[src/rtl/br_stack.sv]
// Branch checkpoint store: one map-table / free-list-head snapshot per branch-mask bit.
// Snapshots on dispatch, replays one on mispredict, releases on correct resolution.
`ifndef BR_STATE_W
`define BR_STATE_W 2
`endif
`ifndef BR_PR_WRONG
`define BR_PR_WRONG 2'd1
`endif
`ifndef BR_PR_CORRECT
`define BR_PR_CORRECT 2'd2
`endif

module br_stack #(
  parameter int BR_MASK_W = 5,
  parameter int ARCH_NUM  = 32,
  parameter int PRF_IDX_W = 6,
  parameter int FL_PTR_W  = 6
) (
  input  logic                          clk,
  input  logic                          rst,
  input  logic                          br_push_i,
  input  logic [BR_MASK_W-1:0]          br_mask_i,
  input  logic [ARCH_NUM*PRF_IDX_W-1:0] map_i,
  input  logic [FL_PTR_W-1:0]           fl_head_i,
  input  logic [`BR_STATE_W-1:0]        br_state_i,
  input  logic [BR_MASK_W-1:0]          br_bit_i,
  input  logic [BR_MASK_W-1:0]          br_dep_mask_i,
  output logic                          rc_valid_o,
  output logic [ARCH_NUM*PRF_IDX_W-1:0] rc_map_o,
  output logic [FL_PTR_W-1:0]           rc_fl_head_o,
  output logic [BR_MASK_W-1:0]          valid_o,
  output logic                          full_o,
  output logic                          ovf_err_o
);

  localparam int MAP_W = ARCH_NUM * PRF_IDX_W;
  localparam int IDX_W = (BR_MASK_W > 1) ? $clog2(BR_MASK_W) : 1;

  logic [MAP_W-1:0]     slot_map  [BR_MASK_W];
  logic [FL_PTR_W-1:0]  slot_head [BR_MASK_W];
  logic [BR_MASK_W-1:0] valid_q;

  logic                 is_wrong;
  logic                 is_correct;
  logic                 bit_any;
  logic [BR_MASK_W-1:0] base;
  logic                 base_full;
  logic [IDX_W-1:0]     alloc_idx;
  logic [IDX_W-1:0]     res_idx;
  logic                 push_ok;
  logic                 push_drop;
  logic                 res_bad;
  logic [BR_MASK_W-1:0] valid_nxt;

  assign is_wrong   = (br_state_i == `BR_PR_WRONG);
  assign is_correct = (br_state_i == `BR_PR_CORRECT);
  assign bit_any    = |br_bit_i;
  assign base       = is_correct ? (br_mask_i & ~br_bit_i) : br_mask_i;
  assign base_full  = &base;

  // Lowest zero bit of base: scan high-to-low so the lowest index wins.
  always_comb begin
    alloc_idx = '0;
    for (int i = BR_MASK_W - 1; i >= 0; i--) begin
      if (!base[i]) alloc_idx = IDX_W'(i);
    end
  end

  always_comb begin
    res_idx = '0;
    for (int i = 0; i < BR_MASK_W; i++) begin
      if (br_bit_i[i]) res_idx = IDX_W'(i);
    end
  end

  assign push_ok   = br_push_i && !is_wrong && !base_full;
  assign push_drop = br_push_i && !is_wrong && base_full;
  assign res_bad   = (is_correct || is_wrong) && bit_any && !(|(valid_q & br_bit_i));

  always_comb begin
    valid_nxt = valid_q;
    if (is_correct && bit_any) valid_nxt = valid_q & ~br_bit_i;
    if (is_wrong && bit_any)   valid_nxt = valid_q & br_dep_mask_i;
    if (push_ok)               valid_nxt[alloc_idx] = 1'b1;
  end

  always_ff @(posedge clk) begin
    if (rst) begin
      valid_q      <= '0;
      rc_valid_o   <= 1'b0;
      rc_map_o     <= '0;
      rc_fl_head_o <= '0;
      ovf_err_o    <= 1'b0;
    end else begin
      valid_q    <= valid_nxt;
      rc_valid_o <= is_wrong && bit_any;
      if (is_wrong && bit_any) begin
        rc_map_o     <= slot_map[res_idx];
        rc_fl_head_o <= slot_head[res_idx];
      end
      if (push_drop || res_bad) ovf_err_o <= 1'b1;
    end
  end

  // Slot payload carries no reset; only the valid vector gives it meaning.
  always_ff @(posedge clk) begin
    if (!rst && push_ok) begin
      slot_map[alloc_idx]  <= map_i;
      slot_head[alloc_idx] <= fl_head_i;
    end
  end

  assign valid_o = valid_q;
  assign full_o  = &valid_q;

endmodule
[config.mk]
export PLATFORM = asap7
export DESIGN_NAME = br_stack
export DESIGN_NICKNAME = d
export VERILOG_FILES = /design/src/rtl/br_stack.sv
export SDC_FILE = /design/constraint.sdc
export NUM_CORES = 1
export LEC_CHECK = 0
export ABC_AREA = 1
export ABC_CLOCK_PERIOD_IN_PS = 200
export BUFFER_PORTS_ARGS = -buffer_cell BUFx4_ASAP7_75t_R
export CORE_ASPECT_RATIO = 2
export CORE_MARGIN = 0.5
export CORE_UTILIZATION = 57
export CORNER = BC
export CTS_BUF_LIST = BUFx4_ASAP7_75t_R
export DETAILED_ROUTE_END_ITERATION = 10
export GPL_ROUTABILITY_DRIVEN = 0
export PLACE_DENSITY_LB_ADDON = 0.12
export SYNTH_ARGS = -nofsm -noshare
export SYNTH_HDL_FRONTEND = slang
export SYNTH_SLANG_ARGS = --single-unit
[constraint.sdc]
# times in ps, capacitances in fF
create_clock -name clk -period 200 [get_ports clk]
set_input_delay 20 -clock clk [delete_from_list [all_inputs] [get_ports clk]]
set_output_delay 20 -clock clk [all_outputs]
set_load 5 [all_outputs]
# --- Word-level counts from Yosys, hierarchy flattened ---
# Memory sizes are Yosys's and may differ from the RTL's. A register that Yosys moved wholly into a read port is not among the register bits.
# Index checks and enable logic that the tools add are counted.
word_totals:
  output_inout_bits: 206
  elab_cells: 51
  regBits: 7
  memories: 2
  input_bits: 218
  ram_bits: 990
op_classes:
  bitwise_logic: 6
  reduce_logical: 19
  mux: 17
  n_eq_ne: 2
  magnitude_cmp: 2
memory_table:
  columns: ["memory", "words", "word_bits", "read_ports", "rd_ports_with_merged_regs", "wr", "line", "text"]
  rows:
  - ["slot_map", 5, 192, 1, 1, 1, "39", "logic [MAP_W-1:0] slot_map [BR_MASK_W];"]
  - ["slot_head", 5, 6, 1, 1, 1, "40", "logic [FL_PTR_W-1:0] slot_head [BR_MASK_W];"]
ops:
  columns: ["operator", "count"]
  rows:
  - ["3-bit two-way mux", 8]
  - ["5-bit AND", 4]
  - ["5-bit two-way mux", 4]
  - ["5-bit AND reduction", 2]
  - ["5-bit OR reduction", 2]
  - ["1-bit logical AND", 9]
  - ["5-bit NOT", 1]
  - ["5-bit bitwise OR", 1]
  - ["1-bit logical NOT", 4]
  - ["3-bit by 4-bit less-than comparator with 1-bit output (second input constant)", 1]
  - ["1-bit two-way mux", 4]
  - ["1-bit demux with 3-bit select", 1]
  - ["3-bit by 1-bit >= comparator with 1-bit output (second input constant)", 1]
  - ["2-bit by 1-bit equality test with 1-bit output (second input constant)", 1]
  - ["2-bit equality test (second input constant)", 1]
  - ["1-bit logical OR", 2]

# --- Depth between registers and ports, before layout ---
# Gate-level depths: netlist of the first run.
logic_depth:
  word_depth: 14
  mapped_depth: 11

# --- Worst setup path before layout of the first run ---
# OpenSTA, ideal clock, no wires.
synth_timing:
  path_kind: "input-to-reg"
  start: "input port br_bit_i[2]"
  end: "register rc_map_o[116] (read register of slot_map)"
  stages: 10
  setup_time_ps: 13.9
  path_slack_ps: -5.1
  arrival_time_ps: 191.3
  path_cell_list: "BUFx2 -> BUFx2 -> OAI21x1 -> BUFx3 -> BUFx2 -> BUFx3 -> OAI21x1 -> OAI21x1 -> OAI21x1 -> AOI21x1"
synth_via:
  elab_chain_cells: 3
  word_cells_on_any_way: 5
synth_lines:
  columns: ["element", "line", "text"]
  rows:
  - ["start, declared", "26", "input logic [BR_MASK_W-1:0] br_bit_i,"]
  - ["3-bit two-way mux (3 in a row)", "72", "if (br_bit_i[i]) res_idx = IDX_W'(i);"]
  - ["end, declared", "29", "output logic [ARCH_NUM*PRF_IDX_W-1:0] rc_map_o,"]
# Parallel ways exist; a longest one is shown, timed or not.
# A chain may end at the register's enable or synchronous reset.

# --- Worst setup path after layout of the first run ---
layout_timing:
  start: "register valid_q[4] (netlist: valid_o[4])"
  end: "output port full_o"
layout_via:
  elab_chain_cells: 1
layout_lines:
  columns: ["element", "line", "text"]
  rows:
  - ["start, declared", "41", "logic [BR_MASK_W-1:0] valid_q;"]
  - ["start signal, assigned", "95", "valid_q <= valid_nxt;"]
  - ["5-bit AND reduction", "114", "assign full_o = &valid_q;"]
  - ["end, declared", "32", "output logic full_o,"]
# Every way passes these cells.

==> results of run 1 <==
-- routing by layer --
metal	track usage (%)	wire (um)
M2	34.2	7640
M3	44.2	15200
M4	3.23	2450
M5	4.29	1030
M6	0	0
M7	0	0
-- repair_timing --
action                                   CTS  global route
endpoints found under the hold margin   1195           128
endpoints found under the setup margin   206           211
hold buffers                            1718            99
gates cloned                               0             0
gates resized for setup                  588            25
setup buffers                            163           116
pin swaps                                  0             1
-- where the power goes --
| group | total (W) | internal, W | switching, W |
|---|---|---|---|
| clock network | 0.00691 | 0.00350 | 0.00341 |
| registers | 0.0127 | 0.0117 | 0.00103 |
| logic | 0.00727 | 0.00327 | 0.00401 |
| total | 0.0269 | 0.0185 | 0.00844 |
-- path summary, 6_finish.rpt --
check	start	endpoint	depth (start not counted)
min	map_i[5]	slot_map[0][5]$_DFFE_PP_	8
min reg2reg	slot_map[2][103]$_DFFE_PP_	slot_map[2][103]$_DFFE_PP_	1
max	valid_o[4]$_SDFF_PP0_	full_o	3
max reg2reg	valid_o[0]$_SDFF_PP0_	ovf_err_o$_SDFFE_PP0P_	11
-- worst max-delay path, cell delays in order (launching register included) --
cell	delay, ps
DFFHQNx1_ASAP7_75t_R	41
INVx2_ASAP7_75t_R	14
AND5x2_ASAP7_75t_R	34
BUFx6f_ASAP7_75t_R	16
-- per-stage QoR --
stage                     setup slack [ps]  std cells  hold WS, ps  setup TNS (ps)
after floorplan                      -1.30       7173         21.3           -26.1
after global placement               -37.2       8096         34.0          -19870
after detailed placement             -38.4       8096         34.4          -21228
after CTS                            -37.9      10300        -70.6            -890
after global routing                 -48.2      10500        0.105           -1053
final                                -35.0      10500         9.40            -193
-- logic make-up (layout without fill, tap and decap cells) --
family                 Yosys count  after routing  synth area share (%)
flip-flops                    1195           1195                  38.8
AO/OA/AOI/OAI                 2408           2408                  29.9
buffers and inverters         1767           4590                  10.6
AND/OR/NAND/NOR               1803           1803                  20.7
-- cells in the final DEF (no fill, tap or decap), drive strengths merged --
cell type and n:
DFFHQN 1195, NAND3 200, INV 1235, OAI21 1575, AND5 1, OR2 3
OA211 3, NAND2 809, BUF 3355, NOR2 401, AO21 399, OA21 45
AND3 190, AOI21 384, AOI22 2, AND2 9, NOR3 190
-- Yosys cell counts, drive strengths merged --
| library cell | number |
|---|---|
| OR2 | 3 |
| AOI21 | 384 |
| NOR2 | 401 |
| DFFHQN | 1195 |
| BUF | 564 |
| AND2 | 9 |
| AND5 | 1 |
| OAI21 | 1575 |
| AO21 | 399 |
| OA21 | 45 |
| AND3 | 190 |
| OA211 | 3 |
| NAND3 | 200 |
| NAND2 | 809 |
| NOR3 | 190 |
| AOI22 | 2 |
| INV | 1203 |
-- flip-flops by register name (all words and copies together), names as in the netlist --
signal        flops
slot_map        960
valid_o           5
ovf_err_o         1
slot_head        30
rc_valid_o        1
rc_map_o        192
rc_fl_head_o      6
-- area by class of cell --
cell class	instances	share of cell area (%)
Clock buffer	293	2.53
Clock inverter	32	0.164
Inverter	1203	4.71
Multi-Input combinational cell	4211	38.6
Sequential cell	1195	29.5
Tap cell	518	1.28
Timing Repair Buffer	3062	23.2
==> metrics.csv, run 1 <==
metric,value,unit
run status,"finished, violations left",
violations in the final reports,setup timing,
cell area after layout,0.00118,mm^2
number of maximum-capacitance constraint violations,0,
total wirelength of the detailed-routed design,26300,um
full die area,0.00166,mm^2
count of final max-slew check failures,0,
unrepaired setup endpoints after global routing,true,
floorplan die width,29.1,um
fill count,7259,
number of port buffers,423,
LEAKAGE,741,nW
Arrival @ worst endpoint,215,ps
post-DP HPWL,16400,um
worst vdd rail ir drop,7.92,mV
setup violation total in the final timing report,30,
FMAX,4.26,GHz
worst slew margin relative to its limit,18.3,%
area used by multi-input combinational logic,456,um^2
fraction of final layout cells with drive strength greater than 1,36.7,%
share of the cycle needed by the critical path after routing,117,%
worst slew pin tran,261,ps
Hold WC Path Type,input pin to flip-flop,
sequential cell area fraction in the yosys report,38.8,%
detailed-route DRC error count,0,
area share of the largest cell type after synthesis,38.8,%
area of the core region,0.00157,mm^2
Yosys warnings,1,
vias in the first global route,69200,
cell type with the largest total area after synthesis,DFFHQNx1_ASAP7_75t_R,
synth unique cells,25,
worst clock skew,6.47,ps
Max Root-Sink Buffers,4,
number of sinks handled by clock tree synthesis,1195,
total grt overflow,0,
clk root buf,BUFx4_ASAP7_75t_R,
post-synthesis sequential element count,1195,
largest net degree at the start of global routing,54,
instance area at placement,981,um^2
Synthesized Nets,7391,
clock tree from TritonCTS,done,
synthesis-to-layout area growth,31.5,%
GRT Util Overall,18.0,%
Wirelength per Cell,2.50,um
number of nets still failing antenna checks after routing,0,
CP Data Required Time,180,ps
final cell utilization of the core,75.4,%
final layout net count,10100,
TritonCTS Buffers,194,
synth top area cells,"DFFHQNx1_ASAP7_75t_R (39%), OAI21x1_ASAP7_75t_R (20%), NAND2x1_ASAP7_75t_R (7.9%), INVx1_ASAP7_75t_R (5.8%), AOI21x1_ASAP7_75t_R (5.0%)",
die height,57.1,um
flop2flop setup slack,21,ps
via count normalized by instance count,7.11,
element type at the critical path start,flip-flop,
clock transition time at the flip-flop clock pins of the worst setup and hold paths,16,ps
critical setup path kind,flip-flop to output pin,
kind of end point of the critical path,output pin,
sequential cell area in the final layout,348,um^2
antenna cells,0,
CTS H-tree depth,4,
clock network latency to the later pin of the worst-skew pair,108,ps
effective utilization at floorplan,57.4,%
wire length of the first global-routing pass,37900,um
Synth Cell Area,899,um^2
number of top-level pins,424,
cell row count,207,
cells after synthesis,7173,
CP Max Fanout,4,
via count,74800,
first-pass iteration count of the detailed router,7,
worst setup slack after layout,-35.0,ps
Tmin final,235,ps
violation count after the first detailed-route iteration,963,
post-synthesis average cell area,0.125,um^2
overall power consumption,0.0269,W
Power Dens Cells,22800,mW/mm^2
Final Hold Violating Endpoints,0,
No activity file was read; power rests on OpenSTA's default activity.
==> run 2, diff against run 1 <==
CAP_MARGIN = 10   (was not set)
CORE_UTILIZATION = 31   (was 57)
==> run 2 against run 1 <==
  * Sequential share of layout area down 1.2 points
  * Final cell count up 7.3%
  * Total power up 1.8%
  * Largest cell class unchanged
  * Via count down 1.3%
  * The flow still finishes with violations (setup timing)
==> metrics.csv, run 2 (synthesized netlist as in run 1, its figures left out) <==
metric,value,unit
critical setup path kind,flip-flop to output pin,
Max Root-Sink Buffers,4,
worst setup slack after layout,-26.5,ps
post-route setup TNS,-314,ps
kind of end point of the critical path,output pin,
vias in the first global route,67900,
total wirelength of the detailed-routed design,28700,um
via count normalized by instance count,6.54,
non-filler cells in the finished layout,11300,
LEAKAGE,778,nW
slowest stage cell on the critical path,DFFHQNx1_ASAP7_75t_R,
clk root buf,BUFx4_ASAP7_75t_R,
total grt overflow,0,
CP Cell Sequence,"INVx2, AND5x2, BUFx6f",
largest registers,"slot_map (960), rc_map_o (192), slot_head (30)",
clock transition time at the flip-flop clock pins of the worst setup and hold paths,14,ps
post-DP HPWL,19800,um
number of sinks handled by clock tree synthesis,1195,
Final Hold Violating Endpoints,0,
worst slew margin relative to its limit,41.8,%
crit path launch,valid_o[2]$_SDFF_PP0_,
cell row count,281,
die height,77.1,um
number of maximum-capacitance constraint violations,0,
number of cells traversed by the worst register-to-register path,12,
worst clock skew,7.83,ps
cell area after layout,0.00123,mm^2
largest net degree at the start of global routing,95,
grt peak-use layer,M3,
Tmin final,226,ps
GR Util M2,22.8,%
instance area at placement,993,um^2
count of final max-slew check failures,0,
floorplan die width,39.1,um
FMAX,4.42,GHz
"commonest non-fill, non-tap cell in the layout",BUFx2_ASAP7_75t_R,
fraction of final layout cells with drive strength greater than 1,40.2,%
number of top-level pins,424,
overall power consumption,0.0274,W
clock network latency to the later pin of the worst-skew pair,111,ps
clock tree from TritonCTS,done,
violations in the final reports,setup timing,
highest-count cells in the layout ignoring fill and taps,"BUFx2_ASAP7_75t_R (2314), OAI21x1_ASAP7_75t_R (1575), DFFHQNx1_ASAP7_75t_R (1195)",
detailed-route DRC error count,0,
number of flip-flops in the largest register,960,
full die area,0.00301,mm^2
element type at the critical path start,flip-flop,
antenna cells,0,
number of port buffers,423,
GRT Util Overall,11.0,%
first-pass iteration count of the detailed router,4,
CTS H-tree depth,4,
Hold WC Path Type,input pin to flip-flop,
CP Data Required Time,180,ps
Wirelength per Cell,2.55,um
via count,73800,
CP Max Fanout,2,
wire length of the first global-routing pass,40800,um
violation count after the first detailed-route iteration,810,
startpoint of the most critical register-to-register path,valid_o[0]$_SDFF_PP0_,
Crit path largest cell delay,42,ps
instance count along the most critical hold path,10,
unrepaired setup endpoints after global routing,true,
TritonCTS Buffers,207,
final cell utilization of the core,42.7,%
run status,"finished, violations left",
Power Dens Cells,22300,mW/mm^2
M4 usage,1.91,%
share of the cycle needed by the critical path after routing,113,%
worst slew pin tran,186,ps
area of the core region,0.00288,mm^2
synthesis-to-layout area growth,37.0,%
hold path start,map_i[118],
Arrival @ worst endpoint,206,ps
worst vdd rail ir drop,9.32,mV
setup violation total in the final timing report,51,
Placed Cells,8356,
Largest Register,slot_map,
final layout net count,10700,
effective utilization at floorplan,31.2,%
number of nets still failing antenna checks after routing,0,
M3 Track Usage GR,26.1,%
run 2: changes by cell type in the layout (fill, tap and decap cells not counted), sizes merged:
| cell | previous run | this run |
|---|---|---|
| INV | 1235 | 1243 |
| BUF | 3355 | 3926 |
run 2: timing repair:
action | 4_1_cts | 5_1_grt
hold buffers | 1772 | 542
endpoints found under the hold margin | 1195 | 435
pin swaps | 1 | 1
endpoints found under the setup margin | 206 | 206
setup buffers | 170 | 108
resized for setup | 606 | 11
run 2: worst max-delay path: cells and delay by family (launching register included):
| family | cells | cell delay, ps |
|---|---|---|
| buf+inv | 2 | 26 |
| flops | 1 | 42 |
| simple gates | 1 | 28 |
run 2: routing by layer:
layer / wire [um] / part of all wire (%)
M6: 0 / 0
M5: 693 / 2.4
M2: 10400 / 36
M4: 1600 / 5.6
M3: 16100 / 56
M7: 3 / 0.010
run 2: area by class of cell:
type / instances / area (um^2)
clock buffer: 291 / 29.7
multi-input combinational: 4211 / 456
timing repair buffer: 3635 / 318
sequential: 1195 / 348
inverter: 1203 / 55.8
tap: 703 / 20.5
fill: 15100 / 1650
clock inverter: 40 / 2.43
run 2: path summary, 6_finish.rpt:
path                                end  slack [ps]
min          slot_map[1][118]$_DFFE_PP_          16
min reg2reg   slot_map[2][73]$_DFFE_PP_          34
max                              full_o         -26
max reg2reg      ovf_err_o$_SDFFE_PP0P_          10
run 2: where the power goes:
group          total [W]  internal, W  switching [W]
clock            0.00703      0.00349        0.00354
sequential        0.0127       0.0117       0.000997
combinational    0.00768      0.00361        0.00407
run 2: stage by stage:
| step | hold WS, ps | setup WS, ps |
|---|---|---|
| 4_1_cts | -91.3 | -53.0 |
| 6_report | 15.6 | -26.5 |
| 2_1_floorplan | 21.3 | -1.30 |
| 5_1_grt | -0.100 | -49.1 |
| 3_5_place_dp | 34.4 | -53.4 |
| 3_3_place_gp | 34.1 | -53.8 |
==> run 3, diff against run 2 <==
ABC_AREA = not set   (was 1)
CTS_BUF_LIST = BUFx8_ASAP7_75t_R   (was BUFx4_ASAP7_75t_R)
==> run 3 against run 2 <==
  * The flow still finishes with violations (setup timing)
  * Flip-flop and latch count did not move
  * Final cell count is 26% lower
  * Count of clock-buffer cells in the layout down 120
  * Setup slack gained 10 ps
  * Routed wire length fell by 25%
  * Worst hold slack worse by 4.0 ps
  * First-iteration DRC count is 28% higher
  * Register-to-register slack better by 34 ps
  * Utilization decreased by 2.5 points
  * Global-route usage is 0.84 points lower
  * Total power shrank 2.2%
  * Combinational power fell by 19%
  * Critical endpoint unchanged
==> metrics.csv, run 3 <==
metric,value,unit
run status,"finished, violations left",
violations in the final reports,setup timing,
area share of the largest cell type after synthesis,47.0,%
element type at the critical path start,flip-flop,
number of flip-flops in the largest register,960,
Synthesized Nets,5897,
worst slew margin relative to its limit,34.0,%
fill count,12200,
number of port buffers,423,
cell row count,255,
Largest Register,slot_map,
unrepaired setup endpoints after global routing,true,
Crit path largest cell delay,41,ps
sum of M4 wire segment lengths after detailed routing,1140,um
DR WL M3,11300,um
leading post-synthesis cells by instance count,"DFFHQNx1_ASAP7_75t_R (1195), INVx1_ASAP7_75t_R (801), AO21x1_ASAP7_75t_R (795)",
number of top-level pins,424,
synth top area cells,"DFFHQNx1_ASAP7_75t_R (47%), AO21x1_ASAP7_75t_R (9.4%), OA21x2_ASAP7_75t_R (8.1%), NOR2x1_ASAP7_75t_R (7.0%), NAND2x1_ASAP7_75t_R (4.8%)",
CP Max Fanout,2,
synthesis-to-layout area growth,28.7,%
LEAKAGE,603,nW
effective utilization at floorplan,31.2,%
violation count after the first detailed-route iteration,1038,
Power Dens Cells,28100,mW/mm^2
worst clock skew,6.02,ps
antenna cells,0,
area used by multi-input combinational logic,323,um^2
final cell utilization of the core,40.1,%
cell type with the largest total area after synthesis,DFFHQNx1_ASAP7_75t_R,
worst setup slack after layout,-16.2,ps
Max Root-Sink Buffers,4,
number of nets still failing antenna checks after routing,0,
largest registers,"slot_map (960), rc_map_o (192), slot_head (30)",
kind of end point of the critical path,output pin,
gate family responsible for the most delay along the worst path,flip-flops,
post-synthesis average cell area,0.130,um^2
cells after synthesis,5679,
GRT Util Overall,10.2,%
critical setup path kind,flip-flop to output pin,
worst slew pin tran,211,ps
final layout net count,7865,
Tmin final,216,ps
wire length of the first global-routing pass,31800,um
detailed-routing wirelength on M2,8650,um
total wirelength of the detailed-routed design,21600,um
"commonest non-fill, non-tap cell in the layout",BUFx2_ASAP7_75t_R,
TritonCTS Buffers,142,
fraction of registers with async set or reset after synthesis,0,%
setup violation total in the final timing report,1,
Buf/Inv on CP,2,
number of sinks handled by clock tree synthesis,1195,
detailed-route DRC error count,0,
CP Cell Sequence,"OR5x1, INVx1, BUFx6f",
post-synthesis sequential element count,1195,
hold_ws,11.6,ps
die height,70.1,um
number of maximum-capacitance constraint violations,0,
sequential cell area fraction in the yosys report,47.0,%
vias in the first global route,54000,
post-DP HPWL,14300,um
sequential cell area in the final layout,348,um^2
prevailing post-synth register cell,DFFHQNx1_ASAP7_75t_R,
largest net degree at the start of global routing,64,
most instantiated library cell after synthesis,DFFHQNx1_ASAP7_75t_R,
first-pass iteration count of the detailed router,4,
area of the core region,0.00238,mm^2
Arrival @ worst endpoint,196,ps
Synth Cell Area,741,um^2
clock network latency to the later pin of the worst-skew pair,94,ps
via count,57000,
count of final max-slew check failures,0,
Final Hold Violating Endpoints,0,
Yosys warnings,1,
share of the cycle needed by the critical path after routing,108,%
Wirelength per Cell,2.58,um
clock tree from TritonCTS,done,
full die area,0.00249,mm^2
CTS H-tree depth,4,
Hold WC Path Type,input pin to flip-flop,
worst vdd rail ir drop,6.21,mV
FMAX,4.62,GHz
clk root buf,BUFx8_ASAP7_75t_R,
slowest stage cell on the critical path,DFFHQNx1_ASAP7_75t_R,
fraction of final layout cells with drive strength greater than 1,45.5,%
synth unique cells,32,
CP Data Required Time,180,ps
highest-count cells in the layout ignoring fill and taps,"BUFx2_ASAP7_75t_R (1469), DFFHQNx1_ASAP7_75t_R (1195), INVx1_ASAP7_75t_R (812)",
clock transition time at the flip-flop clock pins of the worst setup and hold paths,12,ps
floorplan die width,35.6,um
total grt overflow,0,
via count normalized by instance count,6.81,
## run 3: cell count changes after synthesis, sizes merged, moves of 217 or more
cell	change
OAI21	-1566
OA21	+540
INV	-399
NAND2	-399
AO21	+396
AOI21	-382
OA211	+217
## run 3: per-stage QoR
step | setup WS, ps | setup TNS, ps | power (W) | area (um^2) | cells
floorplan | 2.57 | 0 | 0.0179 | 741 | 5679
global placement | -35.7 | -23097 | 0.0188 | 811 | 6664
detailed placement | -36.9 | -23668 | 0.0189 | 811 | 6664
CTS | -29.8 | -83.0 | 0.0269 | 947 | 8279
global route | -28.3 | -73.6 | 0.0277 | 954 | 8367
finish | -16.2 | -16.2 | 0.0268 | 954 | 8367
## run 3: worst paths after layout
| path | from | cells after the start | slack (ps) | to |
|---|---|---|---|---|
| setup / recovery | valid_o[2]$_SDFF_PP0_ | 3 | -16 | full_o |
| hold / removal | br_dep_mask_i[4] | 7 | 12 | valid_o[4]$_SDFF_PP0_ |
| setup reg to reg | slot_map[1][147]$_DFFE_PP_ | 5 | 44 | rc_map_o[147]$_SDFFE_PP0P_ |
| hold reg to reg | slot_map[3][84]$_DFFE_PP_ | 2 | 45 | slot_map[3][84]$_DFFE_PP_ |
## run 3: power breakdown
group          switching, W  leakage, nW  internal, W
registers           0.00139          183       0.0120
clock network       0.00334         27.2      0.00392
logic               0.00243          393      0.00379
total               0.00716          603       0.0197
## run 3: logic make-up (layout without fill, tap and decap cells)
kind of cell	count (synthesis)	after routing	share of synthesized area [%]
buffers and inverters	1247	3297	9.50
and+or+nand+nor	1237	1237	14.7
AOI/OAI and AO/OA	2000	2000	28.8
DFF	1195	1195	47.0
## run 3: final cells by class
| class | instances | area share, % |
|---|---|---|
| Inverter | 804 | 3.75 |
| Timing Repair Buffer | 2267 | 20.5 |
| Multi-Input combinational cell | 3237 | 33.8 |
| Sequential cell | 1195 | 36.5 |
| Clock inverter | 55 | 0.280 |
| Clock buffer | 171 | 3.14 |
| Tap cell | 638 | 1.95 |
## run 3: timing repair
| action | in CTS | in global routing |
|---|---|---|
| endpoints found under the hold margin | 1022 | 62 |
| gates resized for setup | 147 | 1 |
| hold buffers | 1381 | 89 |
| setup endpoints to repair | 103 | 19 |
| setup buffers | 8 | 1 |
| pin swaps | 0 | 1 |
## run 3: per-layer routing
metal	up-vias	global-route usage, %	share of wire (%)
M1	22600	-	-
M2	31900	22.6	40
M3	2081	22.9	52
M4	352	1.77	5.3
M5	0	1.72	2.2
M6	0	0	0
M7	-	0	0
## run 3: worst register-to-register path, stage by stage (launching register included)
cell,delay (ps)
DFFHQNx1_ASAP7_75t_R,42
NAND2x1_ASAP7_75t_R,8
OA211x2_ASAP7_75t_R,29
OA211x2_ASAP7_75t_R,22
OR3x1_ASAP7_75t_R,23
OA211x2_ASAP7_75t_R,27
